`config.mk`:
```
export PLATFORM = ihp-sg13g2
export DESIGN_NAME = remote_link_rx
export DESIGN_NICKNAME = d
export VERILOG_FILES = /design/src/rtl/remote_link_rx_pkg.sv /design/src/rtl/link_debounce.sv /design/src/rtl/remote_link_rx.sv
export SDC_FILE = /design/constraint.sdc
export NUM_CORES = 1
export LEC_CHECK = 0
export BUFFER_PORTS_ARGS = -buffer_cell sg13g2_buf_2
export CAP_MARGIN = 20
export CORE_ASPECT_RATIO = 0.6
export CORE_MARGIN = 20
export CORE_UTILIZATION = 45
export CTS_CLUSTER_DIAMETER = 150
export DETAILED_ROUTE_END_ITERATION = 10
export GPL_ROUTABILITY_DRIVEN = 0
export PLACE_DENSITY = 0.71
export SYNTH_ARGS = -nofsm -noshare
export SYNTH_HDL_FRONTEND = slang
export SYNTH_SLANG_ARGS = --single-unit
export TNS_END_PERCENT = 30
```
`constraint.sdc`:
```
create_clock -name clk -period 2.4 [get_ports clk]
set_input_delay 0.12 -clock clk [delete_from_list [all_inputs] [get_ports clk]]
set_output_delay 0.12 -clock clk [all_outputs]
set_load 0.03 [all_outputs]
```
`src/rtl/remote_link_rx_pkg.sv`:
```
// Shared definitions for the board-to-board key link receiver: design-wide
// defaults and the per-channel output bundle.
package remote_link_rx_pkg;

    localparam int unsigned LINK_DEBOUNCE_CYCLES = 65000;
    localparam int unsigned LINK_SYNC_STAGES     = 2;

    typedef struct packed {
        logic level;
        logic press;
        logic rel;
    } link_chan_t;

endpackage : remote_link_rx_pkg

```
`src/rtl/link_debounce.sv`:
```
// One link channel: synchroniser chain, persistence-count debouncer, and
// registered single-cycle press/release pulses.
module link_debounce
    import remote_link_rx_pkg::*;
#(
    parameter int unsigned SYNC_STAGES     = LINK_SYNC_STAGES,
    parameter int unsigned DEBOUNCE_CYCLES = LINK_DEBOUNCE_CYCLES
) (
    input  logic       clk_i,
    input  logic       rst_i,
    input  logic       rx_i,
    output link_chan_t chan_o
);

    localparam int unsigned CNT_W = $clog2(DEBOUNCE_CYCLES + 1);

    logic [SYNC_STAGES-1:0] sync_q, sync_d;
    logic [CNT_W-1:0]       cnt_q, cnt_d;
    logic                   stable_q, stable_d;
    logic                   press_q, press_d;
    logic                   release_q, release_d;
    logic                   sync_c;

    assign sync_c = sync_q[SYNC_STAGES-1];

    // Accept a new value only after it persists for DEBOUNCE_CYCLES samples.
    always_comb begin
        sync_d    = {sync_q[SYNC_STAGES-2:0], rx_i};
        stable_d  = stable_q;
        cnt_d     = '0;
        press_d   = 1'b0;
        release_d = 1'b0;
        if (sync_c != stable_q) begin
            if (cnt_q == CNT_W'(DEBOUNCE_CYCLES - 1)) begin
                stable_d  = sync_c;
                press_d   = sync_c;
                release_d = ~sync_c;
            end else begin
                cnt_d = cnt_q + CNT_W'(1);
            end
        end
    end

    always_ff @(posedge clk_i) begin
        if (rst_i) begin
            sync_q    <= '0;
            cnt_q     <= '0;
            stable_q  <= 1'b0;
            press_q   <= 1'b0;
            release_q <= 1'b0;
        end else begin
            sync_q    <= sync_d;
            cnt_q     <= cnt_d;
            stable_q  <= stable_d;
            press_q   <= press_d;
            release_q <= release_d;
        end
    end

    assign chan_o = '{level: stable_q, press: press_q, rel: release_q};

endmodule : link_debounce

```
`src/rtl/remote_link_rx.sv`:
```
// Conditions the opponent's raw SPACE and ENTER link pins into clean levels
// and edge pulses for the turn and game FSMs.
module remote_link_rx
    import remote_link_rx_pkg::*;
#(
    parameter int unsigned SYNC_STAGES     = LINK_SYNC_STAGES,
    parameter int unsigned DEBOUNCE_CYCLES = LINK_DEBOUNCE_CYCLES
) (
    input  logic clk,
    input  logic rst,
    input  logic space_rx,
    input  logic enter_rx,
    output logic space_level,
    output logic enter_level,
    output logic space_press,
    output logic space_release,
    output logic enter_press,
    output logic enter_release
);

    link_chan_t space_chan;
    link_chan_t enter_chan;

    link_debounce #(
        .SYNC_STAGES    (SYNC_STAGES),
        .DEBOUNCE_CYCLES(DEBOUNCE_CYCLES)
    ) u_space (
        .clk_i (clk),
        .rst_i (rst),
        .rx_i  (space_rx),
        .chan_o(space_chan)
    );

    link_debounce #(
        .SYNC_STAGES    (SYNC_STAGES),
        .DEBOUNCE_CYCLES(DEBOUNCE_CYCLES)
    ) u_enter (
        .clk_i (clk),
        .rst_i (rst),
        .rx_i  (enter_rx),
        .chan_o(enter_chan)
    );

    assign space_level   = space_chan.level;
    assign space_press   = space_chan.press;
    assign space_release = space_chan.rel;
    assign enter_level   = enter_chan.level;
    assign enter_press   = enter_chan.press;
    assign enter_release = enter_chan.rel;

endmodule : remote_link_rx

```
==> results.py, run 1 <==
metrics = {
    "synth": {
        "ys_seq_area_frac": 0.553,
        "synthCells": 204,
        "synth_top_area_frac": 0.553,
        "synth_seq_cells": 42,
        "yosysUniqueCellTypes": 26,
        "synth.largest_area_cell": "dfrbpq_1",
        "synth_area_um2": 3720,
        "synth_warnings": 1,
        "syn_area_per_cell_um2": 18.2,
        "synth.area.top_cells": "dfrbpq_1 55%, xnor2_1 8.6%, nor3_1 6.1%",
    },
    "clock_network": {
        "root_buffer": "buf_4",
        "cts_buffers": 9,
        "cts_resized": 0,
        "h-tree-depth": 3,
        "path_clk_slew_ns": 0.04,
        "ctsHoldBuffers": 0,
        "cts_tree": "built",
        "cts_sinks": 42,
        "post-cts-setup-buffer-count": 0,
        "clock_latency_ns": 0.23,
        "cts_max_path_buffers": 2,
    },
    "floorplan": {
        "placeableCoreArea_um2": 7530,
        "io_pins": 10,
        "die_h_um": 110,
        "dieArea_um2": 17400,
        "tap_cells": 0,
        "die_x_um": 157,
        "rows": 17,
        "start_util": 0.494,
    },
    "timing": {
        "rsz0062_at_grt": "no",
        "max_freq_ghz": 0.726,
        "clock_skew_ns": 0.00595,
        "setup_slack_ns": 1.02,
        "drv_slew": 0,
        "holdWs_ns": 0.0410,
        "fin_tns_setup_ns": 0,
        "period_minus_slack_ns": 1.38,
        "max_slew.worst_pin.slew_ns": 0.456,
        "max_slew_margin": 0.818,
        "post-route-period-util": 0.574,
        "final_hold_viol_count": 0,
        "drv_fanout": 0,
        "setup_viol": 0,
    },
    "finish": {
        "stdcell_count": 268,
        "syn2layout_area_growth_pct": 13.8,
        "utilization": 0.563,
        "num-nets-final": 268,
        "antenna_cells": 0,
        "drive_gt1_frac": 0.0746,
        "final_cell_mix": "42 x dfrbpq_1, 42 x tiehi, 25 x nor3_1, 22 x xnor2_1, 22 x nor2_1",
        "n_fill_cell": 414,
    },
    "grt": {
        "first_global_vias": 1609,
        "grt-ovfl-total": 0,
        "grtUsageTotal": 0.0488,
        "antenna_found_initial": 0,
        "grt_max_degree": 9,
        "grt_pass1_wl_um": 9430,
    },
    "route": {
        "vias": 1502,
        "firstDrtPassIters": 4,
        "drt_iter0_drc": 36,
        "drt_wl_total_um": 5500,
        "vias_per_cell": 5.60,
        "drc": 0,
        "avgRoutedWirePerCell_um": 20.5,
        "ant_nets": 0,
    },
    "setup_path": {
        "cp.required_ns": 2.51,
        "end_kind": "flop",
        "crit_path_start_kind": "flop",
        "reg2reg_setup_slack_ns": 1.02,
        "crit_fanout": 7,
        "crit_type": "reg2reg",
        "arrival_ns": 1.49,
    },
    "placement": {
        "numPortBuffers": 9,
        "place_hpwl_um": 4020,
        "place_ws_ns": 1.06,
        "dp_cells": 253,
    },
    "hold_path": {
        "hold_path_class": "in2reg",
    },
    "power_and_ir_drop": {
        "leakagePower_nw": 217,
        "peakVddDrop_mv": 1.97,
        "powerDensity_nw_per_um2": 301,
    },
    "flow_run": {
        "cap_violations": 0,
    },
    "run_status": {
        "status": "complete, no violations",
    },
}
## synth_stat cells
library cell,n
dfrbpq_1,42
nor3_1,25
nor2_1,22
xnor2_1,22
nand4_1,13
nand2_1,12
inv_1,10
nor4_1,10
nand3_1,9
xor2_1,9
and4_1,4
nor2b_1,4
buf_1,3
buf_2,3
a21o_1,2
a21oi_1,2
and3_1,2
nor4_2,2
and2_1,1
buf_8,1
mux2_1,1
nand2b_1,1
o21ai_1,1
or2_1,1
or3_1,1
tiehi,1
## report_power, final
part / internal [mW] / switching, mW
sequential: 0.948 / 0.00181
clock: 0.145 / 0.163
combinational: 0.00429 / 0.0131
## logic make-up after synthesis
logic type	after synthesis	synth area share
xor+xnor	31	0.121
other cells	1	0.00195
mux	1	0.00488
compound gates	5	0.0141
flops	42	0.553
buf+inv	17	0.0341
simple gates	107	0.271
## critical path, stage by stage, from the launching register on
cell,delay (ns)
dfrbpq_1,0.23
nand3_1,0.25
nor4_2,0.26
a21o_1,0.24
buf_1,0.19
nor2_1,0.07
## state kept, by name (all words and copies together), names as in the netlist
register and flops:
u_enter.cnt_q 16, u_enter.press_q 1, u_enter.release_q 1, u_enter.stable_q 1, u_enter.sync_q 2, u_space.cnt_q 16, u_space.press_q 1, u_space.release_q 1
u_space.stable_q 1, u_space.sync_q 2
## final timing paths
path / cells after the start / endpoint / startpoint
max: 5 / u_enter.cnt_q[7] / u_enter.cnt_q[0]
min: 2 / u_enter.sync_q[0] / enter_rx
min reg2reg: 1 / u_space.sync_q[1] / u_space.sync_q[0]
max reg2reg: 5 / u_enter.cnt_q[7] / u_enter.cnt_q[0]
## cell type report
| class | instances | area (µm²) | area share |
|---|---|---|---|
| timing repair buffer | 15 | 125 | 0.0296 |
| sequential | 42 | 2060 | 0.486 |
| multi-input combinational | 144 | 1530 | 0.361 |
| inverter | 10 | 54.4 | 0.0129 |
| clock inverter | 6 | 32.7 | 0.00771 |
| clock buffer | 9 | 131 | 0.0308 |
| tie | 42 | 305 | 0.0720 |
## per-layer routing
metal | up-vias | global-route usage | wire, µm
Metal5 | - | 0 | 3
Metal3 | 10 | 0.0935 | 2920
Metal2 | 664 | 0.102 | 2540
Metal4 | 2 | 0 | 33
Metal1 | 826 | - | -
## per-stage QoR
stage	cell area [µm²]	total power [mW]
finish	4230	1.28
global route	4230	1.32
CTS	4230	1.29
detailed placement	4070	0.979
global placement	4070	0.978
floorplan	4020	0.974
(Power assumes the default switching activity.)
==> run 2, diff against run 1 <==
PLACE_DENSITY = 0.73   (was 0.71)
clock period = 1.2 ns   (was 2.4 ns; I/O delays follow)
==> run 2 against run 1 <==
Effect of this change: combinational power up 140%; die area unchanged; sequential share of layout area down 1.9 points; hold slack better by 0.22 ns; register-to-register slack worse by 0.93 ns; critical endpoint is now u_space.cnt_q[15]; highest routed layer is now Metal4.
==> results.py, run 2 (synthesis results as in run 1) <==
metrics = {
    "run_status": {
        "status": "complete, no violations",
    },
    "finish": {
        "syn2layout_area_growth_pct": 18.3,
        "final_area_um2": 4400,
        "largest_registers": "u_enter.cnt_q: 16 flops, u_space.cnt_q: 16 flops",
        "num-nets-final": 283,
        "n_fill_cell": 412,
        "antenna_cells": 0,
        "final_cell_mix": "42 x dfrbpq_1, 42 x tiehi, 25 x nor3_1, 22 x xnor2_1, 22 x nor2_1",
        "drive_gt1_frac": 0.0954,
    },
    "hold_path": {
        "hold_path_class": "reg2reg",
        "hp-start": "u_space.sync_q[0]",
    },
    "clock_network": {
        "cts_sinks": 42,
        "cts_max_path_buffers": 2,
        "clock_latency_ns": 0.23,
        "root_buffer": "buf_4",
        "path_clk_slew_ns": 0.05,
        "h-tree-depth": 3,
        "cts_buffers": 9,
        "cts_tree": "built",
    },
    "timing": {
        "post-route-period-util": 0.927,
        "drv_fanout": 0,
        "drv_slew": 0,
        "final_hold_viol_count": 0,
        "period_minus_slack_ns": 1.11,
        "setup_viol": 0,
        "clock_skew_ns": 0.00504,
        "fin_tns_setup_ns": 0,
        "max_slew_margin": 0.895,
        "max_freq_ghz": 0.899,
        "max_slew.worst_pin.slew_ns": 0.263,
        "rsz0062_at_grt": "no",
    },
    "setup_path": {
        "rr_worst_depth": 6,
        "r2r_start": "u_space.cnt_q[10]",
        "crit_fanout": 8,
        "r2r-end": "u_space.cnt_q[15]",
        "crit_type": "reg2reg",
        "end_kind": "flop",
        "reg2reg_setup_slack_ns": 0.09,
        "cp.required_ns": 1.31,
        "startpoint": "u_space.cnt_q[10]",
        "arrival_ns": 1.22,
        "cp-endpoint": "u_space.cnt_q[15]",
        "crit_path_start_kind": "flop",
    },
    "grt": {
        "antenna_found_initial": 0,
        "grt-ovfl-total": 0,
        "grt_pass1_wl_um": 9090,
        "first_global_vias": 1581,
        "grt_max_degree": 9,
        "grtUsageTotal": 0.0477,
    },
    "floorplan": {
        "tap_cells": 0,
        "placeableCoreArea_um2": 7530,
        "die_x_um": 157,
        "start_util": 0.494,
        "dieArea_um2": 17400,
        "rows": 17,
        "die_h_um": 110,
        "io_pins": 10,
    },
    "placement": {
        "numPortBuffers": 9,
        "place_area_um2": 4150,
        "place_hpwl_um": 4210,
    },
    "route": {
        "drt_iter0_drc": 34,
        "wl_metal3_um": 2910,
        "drt_wl_total_um": 5610,
        "ant_nets": 0,
        "vias": 1538,
        "avgRoutedWirePerCell_um": 19.8,
        "vias_per_cell": 5.43,
        "drc": 0,
        "drt-metal2-wl_um": 2590,
        "wl_metal4_um": 107,
        "firstDrtPassIters": 4,
    },
    "flow_run": {
        "cap_violations": 0,
    },
    "power_and_ir_drop": {
        "peakVddDrop_mv": 4.11,
        "leakagePower_nw": 208,
        "powerDensity_nw_per_um2": 579,
        "power_mw": 2.55,
    },
}
==> run 2: cell count changes in the layout (fill, tap and decap cells not counted) <==
cell,previous run,this run
nor4_2,2,3
buf_1,6,12
buf_2,9,13
dlygate4sd3_1,0,3
buf_4,9,11
nor4_1,10,9
==> run 2: through the flow <==
stage	hold slack [ns]	cells	setup slack (ns)	utilization
global route	0.262	283	0.0103	0.585
finish	0.257	283	0.0872	0.585
floorplan	0.113	245	0.122	-
global placement	0.215	263	0.109	0.552
detailed placement	0.215	263	0.0854	0.552
CTS	0.255	281	0.0698	0.580
==> run 2: cell type report <==
| cell class | instances | area (µm²) | area share |
|---|---|---|---|
| Clock inverter | 6 | 32.7 | 0.00742 |
| Sequential cell | 42 | 2060 | 0.467 |
| Timing Repair Buffer | 30 | 283 | 0.0643 |
| Inverter | 10 | 54.4 | 0.0124 |
| Multi-Input combinational cell | 144 | 1540 | 0.350 |
| Clock buffer | 9 | 131 | 0.0297 |
| Tie cell | 42 | 305 | 0.0692 |
==> run 2: worst min-delay path by stage <==
stage	end	slack [ns]	cells past startpoint
global placement	u_enter.sync_q[0]	0.21	2
CTS	u_space.sync_q[1]	0.25	1
floorplan	u_enter.stable_q	0.11	1
global route	u_space.sync_q[1]	0.26	1
finish	u_space.sync_q[1]	0.26	1
detailed placement	u_enter.sync_q[0]	0.22	2
==> run 2: worst max-delay path, cell delays in order, from the launching register on <==
cell	delay, ns
dfrbpq_1	0.25
and2_1	0.12
nand4_1	0.14
nor4_2	0.15
buf_2	0.16
buf_4	0.13
nor3_1	0.05
==> run 2: timing repair <==
action                                  4_1_cts  5_1_grt
endpoints found under the setup margin        0       22
setup buffers                                 0        2
endpoints found under the hold margin         3        0
hold buffers                                  3        0
resized for setup                             0        2
==> run 2: layer usage <==
| metal | global-route usage | vias to the layer above | share of wire |
|---|---|---|---|
| Metal2 | 0.100 | 664 | 0.46 |
| Metal5 | 0 | - | 0 |
| Metal4 | 0 | 0 | 0.019 |
| Metal1 | - | 854 | - |
| Metal3 | 0.0910 | 20 | 0.52 |
==> run 2: where the power goes <==
group          internal, mW  switching [mW]
clock                 0.290           0.317
combinational        0.0149          0.0274
sequential             1.90         0.00337
==> run 3, diff against run 2 <==
ABC_CLOCK_PERIOD_IN_PS = 1200   (was default)
CORE_UTILIZATION = 48   (was 45)
PLACE_DENSITY = 0.77   (was 0.73)
==> run 3 against run 2 <==
Effect of this change: sequential share of layout area rose by 0.27 points; flip-flop and latch count is the same; cell count shrank 0.35%; critical path depth did not move; highest routed layer unchanged; worst setup slack better by 0.0053 ns.
==> results.py, run 3 (synthesis results as in run 1) <==
metrics = {
    "setup_path": {
        "arrival_ns": 1.22,
        "crit_fanout": 5,
        "end_kind": "flop",
        "r2r_start": "u_space.cnt_q[3]",
        "crit_path_start_kind": "flop",
        "crit_type": "reg2reg",
        "crit_path_top_delay_cell": "dfrbpq_1",
        "cp.required_ns": 1.31,
        "startpoint": "u_space.cnt_q[3]",
        "critical-path-top-delay-family": "simple AND/OR/NAND/NOR gates",
        "path_buf_inv": 2,
        "slowest_delay_ns": 0.23,
        "path_cells": "nor2_2 -> nand4_1 -> nor4_2 -> buf_2 -> buf_1 -> nor3_1",
    },
    "placement": {
        "numPortBuffers": 9,
        "dp_cells": 262,
        "place_hpwl_um": 3940,
        "place_area_um2": 4140,
    },
    "finish": {
        "largest_registers": "u_enter.cnt_q: 16 flops, u_space.cnt_q: 16 flops",
        "utilization": 0.601,
        "final_area_um2": 4380,
        "syn2layout_area_growth_pct": 17.7,
        "antenna_cells": 0,
        "stdcell_count": 282,
        "n_fill_cell": 377,
        "num-nets-final": 282,
        "drive_gt1_frac": 0.0851,
        "final_cell_mix": "42 x dfrbpq_1, 42 x tiehi, 25 x nor3_1, 22 x xnor2_1, 21 x nor2_1",
    },
    "timing": {
        "period_minus_slack_ns": 1.11,
        "setup_viol": 0,
        "post-route-period-util": 0.923,
        "clock_skew_ns": 0.00452,
        "holdWs_ns": 0.00459,
        "fin_tns_setup_ns": 0,
        "drv_slew": 0,
        "max_freq_ghz": 0.903,
        "max_slew.worst_pin.slew_ns": 0.242,
        "rsz0062_at_grt": "no",
        "drv_fanout": 0,
        "final_hold_viol_count": 0,
        "max_slew_margin": 0.904,
    },
    "clock_network": {
        "root_buffer": "buf_4",
        "cts_buffers": 9,
        "cts_sinks": 42,
        "path_clk_slew_ns": 0.05,
        "cts_tree": "built",
        "clock_latency_ns": 0.23,
        "h-tree-depth": 3,
        "cts_max_path_buffers": 2,
    },
    "power_and_ir_drop": {
        "peakVddDrop_mv": 3.58,
        "p_int_mw": 2.20,
        "pwr-share-comb": 0.016,
        "powerDensity_nw_per_um2": 582,
        "p_switching_mw": 0.348,
        "pwr-share-clk": 0.238,
        "p_seq_frac": 0.745,
        "switching_share": 0.136,
        "leakagePower_nw": 196,
    },
    "run_status": {
        "status": "complete, no violations",
    },
    "flow_run": {
        "cap_violations": 0,
    },
    "floorplan": {
        "io_pins": 10,
        "dieArea_um2": 16600,
        "placeableCoreArea_um2": 7280,
        "rows": 17,
        "tap_cells": 0,
        "die_h_um": 108,
        "die_x_um": 154,
        "start_util": 0.511,
    },
    "grt": {
        "grt_max_degree": 9,
        "antenna_found_initial": 0,
        "grt-ovfl-total": 0,
        "grt_pass1_wl_um": 9000,
        "first_global_vias": 1614,
        "grtUsageTotal": 0.0465,
    },
    "route": {
        "drt_iter0_drc": 46,
        "drc": 0,
        "vias_per_cell": 5.41,
        "vias": 1526,
        "firstDrtPassIters": 4,
        "avgRoutedWirePerCell_um": 18.9,
        "drt_wl_total_um": 5320,
        "ant_nets": 0,
    },
    "hold_path": {
        "hold_path_class": "in2reg",
        "hp-start": "rst",
    },
}
run 3: power by group through the flow:
stage | registers (mW) | clock network [mW] | logic (mW)
after global placement | 1.92 | 0 | 0.0326
after detailed placement | 1.92 | 0 | 0.0330
after floorplan | 1.92 | 0 | 0.0243
after CTS | 1.90 | 0.626 | 0.0390
after global routing | 1.90 | 0.664 | 0.0479
final | 1.90 | 0.608 | 0.0412
run 3: what timing repair did:
action | 4_1_cts | 5_1_grt
setup endpoints to repair | 2 | 15
resized for setup | 1 | 1
setup buffers | 0 | 2
endpoints found under the hold margin | 2 | 0
pin swaps | 0 | 4
hold buffers | 3 | 0
run 3: area by class of cell:
cell class / count / area (µm²) / share of cell area
sequential: 42 / 2060 / 0.470
multi-input combinational: 144 / 1530 / 0.350
tie: 42 / 305 / 0.0696
timing repair buffer: 29 / 265 / 0.0605
clock buffer: 9 / 131 / 0.0298
inverter: 10 / 54.4 / 0.0124
clock inverter: 6 / 32.7 / 0.00746
run 3: per-stage QoR:
step           power, mW  setup WS (ns)
3_5_place_dp        1.96        0.00768
3_3_place_gp        1.96         0.0867
6_report            2.55         0.0926
5_1_grt             2.61        0.00120
2_1_floorplan       1.95          0.122
4_1_cts             2.56         0.0473
run 3: worst paths after layout:
path	endpoint	slack [ns]	cells past startpoint
min	u_space.sync_q[0]	0.005	2
max reg2reg	u_space.cnt_q[15]	0.09	6
max	u_space.cnt_q[15]	0.09	6
min reg2reg	u_space.sync_q[1]	0.26	1
run 3: per-layer routing:
| metal | wire length (µm) | global-route usage | part of all wire |
|---|---|---|---|
| Metal5 | 0 | 0 | 0 |
| Metal3 | 2690 | 0.0848 | 0.51 |
| Metal4 | 38 | 0 | 0.0071 |
| Metal2 | 2590 | 0.103 | 0.49 |
